$ cat config.mk
export PLATFORM = ihp-sg13g2
export DESIGN_NAME = from_montgomery
export DESIGN_NICKNAME = d
export VERILOG_FILES = /design/src/rtl/mont_pkg.sv /design/src/rtl/mont_cond_sub.sv /design/src/rtl/from_montgomery.sv
export SDC_FILE = /design/constraint.sdc
export NUM_CORES = 1
export LEC_CHECK = 0
export ABC_AREA = 1
export ABC_CLOCK_PERIOD_IN_PS = 2029
export BUFFER_PORTS_ARGS = -buffer_cell sg13g2_buf_2
export CORE_ASPECT_RATIO = 1.4
export CORE_MARGIN = 24
export CORE_UTILIZATION = 52
export CTS_CLUSTER_SIZE = 6
export DETAILED_ROUTE_END_ITERATION = 7
export GPL_TIMING_DRIVEN = 0
export MAX_ROUTING_LAYER = Metal4
export PLACE_DENSITY = 0.77
export SLEW_MARGIN = 10
export SYNTH_ARGS = -nofsm -noshare
export SYNTH_HDL_FRONTEND = slang
export SYNTH_HIERARCHICAL = 1
export SYNTH_SLANG_ARGS = --single-unit
$ cat constraint.sdc
create_clock -name clk -period 2.03 [get_ports clk]
set_clock_uncertainty 0.2 [all_clocks]
set_input_delay 0.3045 -clock clk [delete_from_list [all_inputs] [get_ports clk]]
set_output_delay 0.3045 -clock clk [all_outputs]
set_load 0.02 [all_outputs]
$ cat src/rtl/mont_pkg.sv
// Shared definitions for the Montgomery helpers: FSM state encoding and
// width helpers used by both from_montgomery and the R^2 generation logic.
package mont_pkg;

  typedef enum logic [1:0] {
    IDLE    = 2'd0,
    ITER    = 2'd1,
    CORRECT = 2'd2
  } mont_state_e;

  // Accumulator holds T + m*N before each halving, so one bit above 2*DATA_WIDTH.
  function automatic int acc_width(input int data_width);
    return 2 * data_width + 1;
  endfunction

  function automatic int cnt_width(input int data_width);
    return $clog2(data_width + 1);
  endfunction

endpackage

$ cat src/rtl/mont_cond_sub.sv
// Final Montgomery correction: reduces an accumulator known to be < 2N
// into [0, N) with a single conditional subtraction.
module mont_cond_sub
  import mont_pkg::*;
#(
  parameter int DATA_WIDTH = 8
) (
  input  logic [2*DATA_WIDTH:0]  acc,
  input  logic [DATA_WIDTH-1:0]  modulant,
  output logic [DATA_WIDTH-1:0]  reduced
);

  localparam int ACC_W = acc_width(DATA_WIDTH);

  logic [ACC_W-1:0] n_ext;
  logic             ge_n;

  always_comb begin
    n_ext = {{(ACC_W-DATA_WIDTH){1'b0}}, modulant};
    ge_n  = (acc >= n_ext);
    // When acc >= N the true difference is < N, so the low bits alone are exact.
    if (ge_n) begin
      reduced = acc[DATA_WIDTH-1:0] - modulant;
    end else begin
      reduced = acc[DATA_WIDTH-1:0];
    end
  end

endmodule

$ cat src/rtl/from_montgomery.sv
// Converts a Montgomery-domain value T into T*R^-1 mod N by DATA_WIDTH
// serial REDC halvings plus a final conditional subtraction.
// Optional macro FROM_MONT_RANGE_CHECK_EN adds an error output for bad operands.
module from_montgomery
  import mont_pkg::*;
#(
  parameter int DATA_WIDTH = 8
) (
  input  logic                    clk,
  input  logic                    reset,
  input  logic                    start,
  input  logic [DATA_WIDTH-1:0]   modulant,
  input  logic [2*DATA_WIDTH-1:0] a,
  output logic [DATA_WIDTH-1:0]   result,
  output logic                    busy,
  output logic                    done
`ifdef FROM_MONT_RANGE_CHECK_EN
  ,
  output logic                    error
`endif
);

  localparam int ACC_W = acc_width(DATA_WIDTH);
  localparam int CNT_W = cnt_width(DATA_WIDTH);
  localparam logic [CNT_W-1:0] LAST_ITER = CNT_W'(DATA_WIDTH - 1);

  mont_state_e state_q, state_d;
  logic [ACC_W-1:0]      acc_q, acc_d;
  logic [CNT_W-1:0]      cnt_q, cnt_d;
  logic [DATA_WIDTH-1:0] result_q, result_d;
  logic                  busy_q, busy_d;
  logic                  done_q, done_d;

  logic [ACC_W-1:0]      n_ext;
  logic [ACC_W-1:0]      sum;
  logic [DATA_WIDTH-1:0] reduced;

`ifdef FROM_MONT_RANGE_CHECK_EN
  logic error_q, error_d;
  logic pend_err_q, pend_err_d;
  logic bad_operands;
`endif

  mont_cond_sub #(
    .DATA_WIDTH (DATA_WIDTH)
  ) u_cond_sub (
    .acc      (acc_q),
    .modulant (modulant),
    .reduced  (reduced)
  );

  always_comb begin
    state_d  = state_q;
    acc_d    = acc_q;
    cnt_d    = cnt_q;
    result_d = result_q;
    busy_d   = busy_q;
    done_d   = done_q;
    n_ext    = {{(ACC_W-DATA_WIDTH){1'b0}}, modulant};
    sum      = acc_q + (acc_q[0] ? n_ext : '0);
`ifdef FROM_MONT_RANGE_CHECK_EN
    error_d      = error_q;
    pend_err_d   = pend_err_q;
    bad_operands = !modulant[0] || (a >= {modulant, {DATA_WIDTH{1'b0}}});
`endif

    case (state_q)
      IDLE: begin
        if (start) begin
          acc_d   = {1'b0, a};
          cnt_d   = '0;
          done_d  = 1'b0;
          busy_d  = 1'b1;
          state_d = ITER;
`ifdef FROM_MONT_RANGE_CHECK_EN
          error_d    = 1'b0;
          pend_err_d = bad_operands;
          // Bad operands skip the iterations and report on the next edge.
          if (bad_operands) state_d = CORRECT;
`endif
        end
      end
      ITER: begin
        acc_d = sum >> 1;
        cnt_d = cnt_q + 1'b1;
        if (cnt_q == LAST_ITER) state_d = CORRECT;
      end
      CORRECT: begin
        result_d = reduced;
        done_d   = 1'b1;
        busy_d   = 1'b0;
        state_d  = IDLE;
`ifdef FROM_MONT_RANGE_CHECK_EN
        if (pend_err_q) begin
          result_d = '0;
          error_d  = 1'b1;
        end
        pend_err_d = 1'b0;
`endif
      end
      default: state_d = IDLE;
    endcase
  end

  always_ff @(posedge clk or posedge reset) begin
    if (reset) begin
      state_q  <= IDLE;
      acc_q    <= '0;
      cnt_q    <= '0;
      result_q <= '0;
      busy_q   <= 1'b0;
      done_q   <= 1'b0;
    end else begin
      state_q  <= state_d;
      acc_q    <= acc_d;
      cnt_q    <= cnt_d;
      result_q <= result_d;
      busy_q   <= busy_d;
      done_q   <= done_d;
    end
  end

`ifdef FROM_MONT_RANGE_CHECK_EN
  always_ff @(posedge clk or posedge reset) begin
    if (reset) begin
      error_q    <= 1'b0;
      pend_err_q <= 1'b0;
    end else begin
      error_q    <= error_d;
      pend_err_q <= pend_err_d;
    end
  end

  assign error = error_q;
`endif

  assign result = result_q;
  assign busy   = busy_q;
  assign done   = done_q;

endmodule

==> results of run 1 <==
registers in the layout, indices dropped and copies added, names as in the netlist:
signal   count
acc_q       16
result       8
cnt_q        4
state_q      2
done         1
busy         1
routing by layer:
layer / share of wire (%) / vias up / GRT usage (%)
Metal5: 0 / - / -
Metal4: 6.6 / 0 / 0.196
Metal3: 35 / 77 / 7.54
Metal2: 58 / 960 / 18.9
Metal1: - / 1171 / -
power by group:
part	internal (mW)	switching [mW]	total [mW]
registers	1.30	0.156	1.46
clock network	0.162	0.148	0.310
logic	0.765	0.928	1.69
synth_stat cells:
master	instances	area (µm²)
a21o_1	11	140
a21oi_1	15	136
a21oi_2	1	14.5
a22oi_1	2	21.7
buf_1	4	29.0
buf_4	1	14.5
buf_8	2	47.2
dfrbpq_1	32	1570
inv_1	42	229
inv_2	2	14.5
mux2_1	8	145
nand2_1	52	377
nand2_2	11	120
nand2b_1	10	90.7
nand3_1	15	136
nand3b_1	3	38.1
nor2_1	18	131
nor2_2	3	32.7
nor2b_1	7	63.5
nor3_1	6	54.4
nor3_2	2	32.7
nor4_1	1	10.9
nor4_2	1	21.8
o21ai_1	35	318
or2_1	1	9.07
tielo	1	7.26
xnor2_1	14	203
xor2_1	4	58.1
area by class of cell:
| class | count | area (µm²) | area share, % |
|---|---|---|---|
| clock buffers | 9 | 131 | 2.71 |
| flip-flops and latches | 32 | 1570 | 32.6 |
| tie cells | 1 | 7.26 | 0.151 |
| plain buffers | 6 | 67.1 | 1.39 |
| multi-input cells | 220 | 2160 | 44.9 |
| repair buffers | 74 | 635 | 13.2 |
| inverters | 44 | 243 | 5.05 |
cells by family after synthesis:
| kind of cell | synth area share, % |
|---|---|
| XOR/XNOR | 6.43 |
| flip-flops | 38.6 |
| other | 0.179 |
| AND/OR/NAND/NOR | 27.5 |
| buffers and inverters | 8.22 |
| multiplexers | 3.57 |
| AO/OA/AOI/OAI | 15.5 |
final timing paths:
check	start	endpoint	slack [ns]
max	acc_q[0]	acc_q[13]	-0.05
min	cnt_q[3]	state_q[1]	0.09
max reg2reg	acc_q[0]	acc_q[13]	-0.05
min reg2reg	cnt_q[3]	state_q[1]	0.09
max in group asynchronous	reset	acc_q[14]	0.78
min in group asynchronous	reset	result[5]	0.27
metrics by stage:
stage | setup slack (ns) | instances
after global placement | -0.263 | 340
after CTS | 0.0328 | 382
after global routing | -0.181 | 386
after detailed placement | -0.445 | 353
after floorplan | 0.0662 | 304
final | -0.0480 | 386
critical path: cells and delay by family (launching register included):
kind / cells / cell delay (ns)
XOR/XNOR: 1 / 0.10
AO/OA/AOI/OAI: 3 / 0.28
buffers and inverters: 3 / 0.27
AND/OR/NAND/NOR: 12 / 0.93
flip-flops: 1 / 0.20
timing repair:
action	in CTS	in global routing
setup buffers	21	5
pin swaps	4	6
endpoints found under the setup margin	8	7
resized for setup	4	8
==> key figures, run 1 <==
Synth
  – Seq/Total Area, Yosys: 38.6%
  – FF+latch count, synth: 32
  – Synth unique cells: 28
  – Post-Syn Nets: 331
  – Synth warnings: 4
  – Post-Syn Instances: 304
  – Syn avg cell area: 13.4 µm²
  – Post-synthesis cell area: 4060 µm²

Timing
  – Max-fanout violation count: 0
  – Tmin final: 2.08 ns
  – Fin crit share: 102%
  – RSZ-0062 raised after global routing: true
  – Post-route worst setup slack: -0.0480 ns
  – Slew of the pin with the lowest slew margin: 0.333 ns
  – Fmax: 481 MHz
  – Slew headroom: 86.7%
  – Final Setup Violations: 4
  – Final Max Tran Viols: 0
  – Setup TNS: -0.134 ns
  – Final hold violations: 0
  – Min Hold Slack: 0.0927 ns

Flow run
  – MaxCap Viol Count: 0

Die
  – Die area: 18700 µm²
  – Top Ports: 37
  – Rows: 27
  – Initial core utilization: 53.5%
  – Chip Width: 123 µm
  – Tap Count: 0
  – DIE HEIGHT: 153 µm
  – Core box area: 7590 µm²

Placement
  – Routability congestion estimate: 0.568
  – Dpl hpwl: 6.39 mm
  – Dpl cell area: 4480 µm²
  – Port Buf Inserts: 36

Outcome
  – Failing checks: negative setup slack
  – Status: finished with violations

Setup path
  – Critical path class: register to register
  – Critical path arrival: 1.97 ns
  – CP peak stage delay: 0.20 ns
  – Crit path top cell by count: nand2_2
  – Critical Path Fanout Max: 6
  – Crit end category: register
  – R2R depth: 19
  – Startpoint types: register
  – CP max stage cell: dfrbpq_2
  – Critical Path RT: 1.93 ns
  – Critical-path cell list: buf_8 -> nand2_2 -> nor2_2 -> a21oi_2 -> o21ai_1 -> nand2_2 -> nand3_1 -> buf_1 -> nand3_1 -> nand2_2 -> nand2_2 -> nand2_2 -> nand3_1 -> nor3_2 -> nand3_1 -> buf_4 -> xnor2_1 -> nor2_1 -> o21ai_1

Routing
  – Via count: 2208
  – Final ANT Viol Nets: 0
  – WL Metal2: 4.88 mm
  – Routed length on Metal3: 2.93 mm
  – DR iter-0 viols: 184
  – Routed len/inst: 21.7 µm
  – DRC violations left: 0
  – DRT Pass-1 Iters: 4
  – Metal4 routed WL: 553 µm
  – Vias per inst: 5.72
  – Routed Wire Length: 8.37 mm

Final layout
  – Layout cell share with drive strength beyond 1: 20.2%
  – # diodes: 0
  – Most frequent cells in the layout: nand2_1 (51), inv_1 (42), buf_2 (41)
  – Area Overhead vs Synth: 18.5%
  – Final core utilization: 63.4%
  – Layout net count: 415
  – # fillers: 426
  – Design area: 4820 µm²
  – Most common cell after layout, fill and taps aside: nand2_1

Clock network
  – Clock Tree Buf Depth: 2
  – CTS Hold Buffers Added: 0
  – H-tree levels: 3
  – Root buf cell: buf_4
  – CTS clk-pin slew, worst paths: 0.04 ns
  – Clk sinks: 32
  – Clock Latency Late Sink: 0.22 ns
  – Total CTS buffers: 9
  – CTS tree: built

Hold path
  – Worst min path class: register to register
  – Hold Crit Depth: 1

Global route
  – Vias in the first global route: 2112
  – Total track usage: 8.75%
  – Grt ovf: 0
  – Antenna violations before repair: 0
  – Pin count of the biggest net entering global routing: 9
  – First-pass GRT wire length: 13.3 mm

Pwr
  – Leakage Power: 198 nW
  – Maximum VDD drop: 6630 µV
  – Tot Pwr: 3.46 mW
  – PwrDens: 719 nW/µm²
Power figures use the tool's default switching activity.
==> run 2: changes to the inputs <==
- PLACE_DENSITY: 0.77 -> 0.78
- SYNTH_HIERARCHICAL: 1 -> default
==> key figures, run 2 <==
Die
  – Initial core utilization: 54.2% (+0.67 points)
  – Core box area: 7170 µm² (-5.6%)
  – Tap Count: 0 (unchanged)
  – Top Ports: 37 (unchanged)
  – DIE HEIGHT: 150 µm (-1.5%)
  – Rows: 26 (-3.7%)
  – Die area: 18200 µm² (-2.8%)
  – Chip Width: 121 µm (-1.3%)

Synth
  – Seq/Total Area, Yosys: 40.4% (+1.8 points)
  – Post-Syn Nets: 317 (-4.2%)
  – Count leader, synth: nand2_1
  – Synth unique cells: 27 (-3.6%)
  – Top cells by count, synth: nand2_1 (43), inv_1 (40), o21ai_1 (40)
  – Syn avg cell area: 13.4 µm² (+0.24%)
  – Post-Syn Instances: 290 (-4.6%)
  – Yosys top cell area share: 40.4% (+1.8 points)
  – Synth area leader: dfrbpq_1
  – Top post-synthesis cells by area: dfrbpq_1 (40%), o21ai_1 (9.3%), nand2_1 (8.0%)
  – Post-synthesis cell area: 3880 µm² (-4.4%)
  – Ys flop type: dfrbpq_1
  – Synth warnings: 1 (-3)
  – FF+latch count, synth: 32 (unchanged)

Clock network
  – Clock Latency Late Sink: 0.22 ns (about the same)
  – Total CTS buffers: 9 (unchanged)
  – Clk sinks: 32 (unchanged)
  – CTS Hold Buffers Added: 0 (unchanged)
  – H-tree levels: 3 (unchanged)
  – Clock Tree Buf Depth: 2 (unchanged)
  – Root buf cell: buf_4
  – CTS clk-pin slew, worst paths: 0.04 ns (about the same)
  – CTS tree: built

Setup path
  – Crit end category: register
  – Critical path class: register to register
  – R2R depth: 23 (+4)
  – Critical Path RT: 1.92 ns (about the same)
  – R2r endpoint: acc_q[0]
  – Critical Path Fanout Max: 6 (unchanged)
  – R2R Setup Slk: -0.13 ns (-0.08 ns)
  – Critical path arrival: 2.05 ns (+0.08 ns)
  – Crit Reg-Reg Startpoint: acc_q[1]
  – Startpoint types: register

Routing
  – Metal4 routed WL: 709 µm (+28%)
  – DRC violations left: 0 (unchanged)
  – Routed len/inst: 22.1 µm (+2.1%)
  – Routed length on Metal3: 3.32 mm (+13%)
  – Final ANT Viol Nets: 0 (unchanged)
  – DR iter-0 viols: 214 (+16%)
  – Via count: 2272 (+2.9%)
  – DRT Pass-1 Iters: 4 (unchanged)
  – Routed Wire Length: 8.74 mm (+4.4%)
  – WL Metal2: 4.71 mm (-3.5%)
  – Vias per inst: 5.75 (+0.55%)

Final layout
  – Area Overhead vs Synth: 25.9%
  – Layout cell share with drive strength beyond 1: 18.7% (-1.5 points)
  – Max FFs per register: 16 (unchanged)
  – Layout net count: 424 (+2.2%)
  – Fin cells: 395 (+2.3%)
  – FF+latch area: 1570 µm² (unchanged)
  – # fillers: 387 (-9.2%)
  – Most frequent cells in the layout: buf_1 (61), nand2_1 (42), inv_1 (40), o21ai_1 (40), buf_2 (38)
  – Most common cell after layout, fill and taps aside: buf_1
  – Area of the multi-input gates: 2020 µm² (-6.6%)
  – # diodes: 0 (unchanged)
  – Most flop-heavy register: acc_q

Timing
  – Tmin final: 2.16 ns (+0.0784 ns)
  – Final hold violations: 0 (unchanged)
  – Final Setup Violations: 2 (-2)
  – Slew headroom: 89.9% (+3.1 points)
  – RSZ-0062 raised after global routing: true
  – Final Max Tran Viols: 0 (unchanged)
  – Fmax: 464 MHz (-3.6%)
  – Slew of the pin with the lowest slew margin: 0.254 ns (-0.0788 ns)
  – Max-fanout violation count: 0 (unchanged)
  – Min Hold Slack: 0.0962 ns (+0.00359 ns)
  – Setup TNS: -0.132 ns (+0.00176 ns)
  – Post-route worst setup slack: -0.126 ns (-0.0784 ns)
  – Fin crit share: 106% (+3.9 points)

Outcome
  – Failing checks: negative setup slack
  – Status: finished with violations

Global route
  – Antenna violations before repair: 0 (unchanged)
  – Pin count of the biggest net entering global routing: 9 (unchanged)
  – Vias in the first global route: 2065 (-2.2%)
  – Total track usage: 8.64% (-0.12 points)
  – Grt ovf: 0 (unchanged)
  – First-pass GRT wire length: 12.4 mm (-6.4%)

Pwr
  – Comb pwr share: 48.6% (-0.3 points)
  – P_int: 2.21 mW (-0.98%)
  – Switching Fraction: 35.5% (-0.11 points)
  – Reg power frac: 42.4% (+0.2 points)
  – PwrDens: 700 nW/µm² (-2.7%)
  – Leakage Power: 167 nW (-16%)
  – Sw power: 1.21 mW (-1.5%)
  – Maximum VDD drop: 9890 µV (+49%)
  – Tot Pwr: 3.42 mW (-1.2%)
  – Clk pwr share: 9.0% (about the same)

Placement
  – Dpl hpwl: 6.15 mm (-3.8%)
  – Port Buf Inserts: 36 (unchanged)
  – Routability congestion estimate: 0.583 (+2.7%)
  – Place WS: -0.321 ns (+0.124 ns)
  – Placed Cells incl. Taps: 340 (-3.7%)

Hold path
  – Worst Hold Path EP: result[1]
  – Hold Crit Depth: 2 (+1)
  – Worst min path class: register to register
  – Critical hold path startpoint: result[1]

Flow run
  – MaxCap Viol Count: 0 (unchanged)
==> run 2: changes by cell type in the layout (fill, tap and decap cells not counted), moves of 4 or more <==
cell,delta
nor2b_1,-4
buf_1,+26
nand2_1,-9
a21oi_2,+4
a21oi_1,+4
nand2b_1,-4
o21ai_1,+5
mux2_1,-6
==> run 2: final cells by class <==
class	count	area share, %
plain buffers	9	2.15
clock buffers	9	2.67
inverters	41	4.68
multi-input cells	208	41.3
flip-flops and latches	32	32.1
repair buffers	96	17.1
==> run 2: worst max-delay path by stage <==
stage	start	end	slack, ns	depth (start not counted)
4_1_cts	acc_q[0]	acc_q[14]	0.02	19
2_1_floorplan	modulant[1]	acc_q[12]	0.16	16
6_report	acc_q[1]	acc_q[0]	-0.13	23
5_1_grt	acc_q[1]	acc_q[0]	-0.31	23
3_5_place_dp	modulant[1]	result[4]	-0.32	18
3_3_place_gp	modulant[1]	acc_q[12]	-0.14	17
==> run 2: metal layers <==
| metal | part of all wire, % | up-vias | global-route usage [%] |
|---|---|---|---|
| Metal1 | - | 1189 | - |
| Metal2 | 54 | 990 | 17.4 |
| Metal3 | 38 | 93 | 8.57 |
| Metal4 | 8.1 | 0 | 0 |
| Metal5 | 0 | - | - |
==> run 2: repair_timing <==
item	4_1_cts	5_1_grt
pin swaps	4	10
setup buffers	9	37
gates resized for setup	7	12
endpoints found under the setup margin	11	14
==> run 2: kinds of logic after synthesis <==
| logic type | count (synthesis) | share of synthesized area [%] |
|---|---|---|
| simple gates | 111 | 24.2 |
| compound gates | 76 | 18.9 |
| buf+inv | 50 | 8.50 |
| flops | 32 | 40.4 |
| xor+xnor | 19 | 7.10 |
| mux | 2 | 0.934 |
==> run 2: power by group through the flow <==
| stage | Clock (mW) | Sequential, mW | Combinational, mW |
|---|---|---|---|
| 2_1_floorplan | 0 | 1.47 | 0.985 |
| 3_3_place_gp | 0 | 1.44 | 1.30 |
| 3_5_place_dp | 0 | 1.45 | 1.35 |
| 4_1_cts | 0.315 | 1.45 | 1.41 |
| 5_1_grt | 0.341 | 1.48 | 1.85 |
| 6_report | 0.309 | 1.45 | 1.66 |
==> run 2: metrics by stage <==
stage	instance area [µm²]	utilization, %
after global placement	4210	58.7
final	4890	68.2
after detailed placement	4310	60.1
after global routing	4890	68.2
after CTS	4540	63.3
after floorplan	3880	-
==> run 2: critical path: stages (launching register included) <==
cell,delay [ns]
dfrbpq_2,0.22
buf_1,0.09
buf_1,0.09
buf_1,0.09
buf_1,0.09
buf_1,0.07
buf_1,0.06
buf_1,0.06
buf_1,0.07
buf_1,0.07
buf_1,0.06
buf_1,0.07
buf_1,0.06
buf_1,0.07
buf_1,0.08
buf_1,0.07
buf_1,0.06
buf_1,0.06
buf_1,0.07
a21oi_1,0.04
nand2b_1,0.09
nand2_1,0.04
nand3_1,0.07
a22oi_1,0.08
==> run 3: changes to the inputs <==
- CORE_MARGIN: 24 -> default
- CORE_UTILIZATION: 52 -> 50
- PLACE_DENSITY: 0.78 -> 0.75
==> key figures, run 3 (synthesis results as in run 2) <==
Outcome
  – Status: finished with violations
  – Failing checks: negative setup slack

Pwr
  – Sw power: 1.17 mW (-3.4%)
  – Switching Fraction: 35.0% (-0.50 points)
  – Tot Pwr: 3.35 mW (-2.0%)
  – PwrDens: 694 nW/µm² (-0.85%)
  – Clk pwr share: 9.3% (+0.3 points)
  – Leakage Power: 196 nW (+18%)
  – Reg power frac: 43.3% (+0.9 points)
  – P_int: 2.18 mW (-1.2%)
  – Comb pwr share: 47.5% (-1.1 points)
  – Maximum VDD drop: 11400 µV (+15%)

Setup path
  – Critical path class: register to register
  – Critical path arrival: 1.94 ns (-0.11 ns)
  – R2R Setup Slk: -0.02 ns (+0.10 ns)
  – R2r endpoint: acc_q[0]
  – Critical Path Fanout Max: 4 (-2)
  – Crit end category: register
  – Crit Reg-Reg Startpoint: acc_q[0]
  – Crit path from: acc_q[0]
  – Critical Path RT: 1.92 ns (about the same)
  – R2R depth: 23 (unchanged)
  – Startpoint types: register

Final layout
  – Area Overhead vs Synth: 24.4%
  – # diodes: 0 (unchanged)
  – Max FFs per register: 16 (unchanged)
  – FF+latch area: 1570 µm² (unchanged)
  – Most frequent cells in the layout: buf_1 (51), nand2_1 (41), o21ai_1 (40)
  – Area of the multi-input gates: 2010 µm² (-0.27%)
  – Layout net count: 416 (-1.9%)
  – Final core utilization: 64.1% (-4.1 points)
  – Most common cell after layout, fill and taps aside: buf_1
  – Layout cell share with drive strength beyond 1: 19.9% (+1.2 points)
  – # fillers: 408 (+5.4%)
  – Most flop-heavy register: acc_q

Routing
  – Final ANT Viol Nets: 0 (unchanged)
  – DRC violations left: 0 (unchanged)
  – Vias per inst: 5.73 (-0.45%)
  – Routed Wire Length: 8.10 mm (-7.3%)
  – DRT Pass-1 Iters: 4 (unchanged)
  – Routed len/inst: 20.9 µm (-5.4%)
  – Via count: 2216 (-2.5%)
  – DR iter-0 viols: 194 (-9.3%)

Die
  – Rows: 27 (+3.8%)
  – Chip Width: 109 µm (-9.5%)
  – Top Ports: 37 (unchanged)
  – Core box area: 7540 µm² (+5.2%)
  – Die area: 15300 µm² (-16%)
  – Tap Count: 0 (unchanged)
  – DIE HEIGHT: 139 µm (-7.3%)
  – Initial core utilization: 51.5% (-2.7 points)

Global route
  – Antenna violations before repair: 0 (unchanged)
  – First-pass GRT wire length: 12.4 mm (-0.41%)
  – Vias in the first global route: 2069 (+0.19%)
  – Total track usage: 10.3% (+1.7 points)
  – Pin count of the biggest net entering global routing: 9 (unchanged)
  – Grt ovf: 0 (unchanged)

Clock network
  – Clk sinks: 32 (unchanged)
  – Clock Latency Late Sink: 0.22 ns (about the same)
  – CTS tree: built
  – CTS Hold Buffers Added: 0 (unchanged)
  – Clock Tree Buf Depth: 2 (unchanged)
  – Total CTS buffers: 9 (unchanged)
  – CTS clk-pin slew, worst paths: 0.04 ns (about the same)
  – Root buf cell: buf_4
  – H-tree levels: 3 (unchanged)

Timing
  – Slew of the pin with the lowest slew margin: 0.235 ns (-0.0189 ns)
  – Tmin final: 2.05 ns (-0.103 ns)
  – Setup TNS: -0.0236 ns (+0.108 ns)
  – Fin crit share: 101% (-5.1 points)
  – Post-route worst setup slack: -0.0236 ns (+0.103 ns)
  – Fmax: 487 MHz (+5.0%)
  – RSZ-0062 raised after global routing: true
  – Max-fanout violation count: 0 (unchanged)
  – Final Max Tran Viols: 0 (unchanged)
  – Final hold violations: 0 (unchanged)
  – Min Hold Slack: 0.0976 ns (+0.00132 ns)
  – Slew headroom: 90.6% (+0.75 points)
  – Final Setup Violations: 1 (-1)

Hold path
  – Worst Hold Path EP: result[2]
  – Critical hold path startpoint: result[2]
  – Hold Crit Depth: 2 (unchanged)
  – Worst min path class: register to register

Placement
  – Routability congestion estimate: 0.594 (+1.8%)
  – Port Buf Inserts: 36 (unchanged)
  – Dpl hpwl: 5.93 mm (-3.6%)

Flow run
  – MaxCap Viol Count: 0 (unchanged)
run 3: cell count changes in the layout (fill, tap and decap cells not counted), sizes merged:
cell,delta
buf,-8
run 3: critical path: stages (launching register included):
cell	delay, ns
dfrbpq_2	0.22
buf_8	0.09
nand2_2	0.03
inv_2	0.03
nand2_2	0.04
buf_1	0.07
buf_1	0.06
buf_1	0.06
buf_1	0.06
buf_1	0.06
buf_1	0.07
buf_1	0.07
buf_1	0.08
buf_1	0.07
buf_1	0.06
buf_1	0.07
buf_1	0.07
buf_1	0.07
buf_1	0.06
buf_1	0.07
buf_1	0.07
buf_1	0.07
nand3_1	0.08
a22oi_1	0.09
run 3: per-stage QoR:
step	setup WS (ns)	std cells	cell area, µm²
final	-0.0236	387	4830
after global placement	-0.153	326	4210
after floorplan	0.161	290	3880
after detailed placement	-0.313	340	4310
after global routing	-0.162	387	4830
after CTS	0.00674	357	4520
run 3: final cells by class:
cell class,count,area share (%)
Multi-Input combinational cell,208,41.6
Timing Repair Buffer,88,16.3
Sequential cell,32,32.5
Inverter,41,4.69
Buffer,9,2.18
Clock buffer,9,2.70
run 3: worst max path at each step:
stage,to,cells after the start
after CTS,acc_q[13],20
after global routing,acc_q[0],23
after detailed placement,result[2],18
after floorplan,acc_q[12],16
final,acc_q[0],23
after global placement,acc_q[12],17
run 3: repair_timing:
| item | 4_1_cts | 5_1_grt |
|---|---|---|
| resized for setup | 6 | 15 |
| pin swaps | 2 | 6 |
| endpoints found under the setup margin | 10 | 15 |
| setup buffers | 8 | 30 |
run 3: power by group through the flow:
stage / clock (mW) / sequential, mW / combinational, mW
floorplan: 0 / 1.47 / 0.985
global placement: 0 / 1.44 / 1.30
detailed placement: 0 / 1.45 / 1.36
CTS: 0.318 / 1.45 / 1.41
global route: 0.343 / 1.48 / 1.78
finish: 0.311 / 1.45 / 1.59
run 3: layer usage:
layer | routed length (µm) | track usage, % | vias to the layer above
Metal5 | 0 | - | -
Metal2 | 4410 | 21.6 | 946
Metal3 | 3000 | 9.57 | 97
Metal4 | 687 | 0.0958 | 0
Metal1 | - | - | 1173
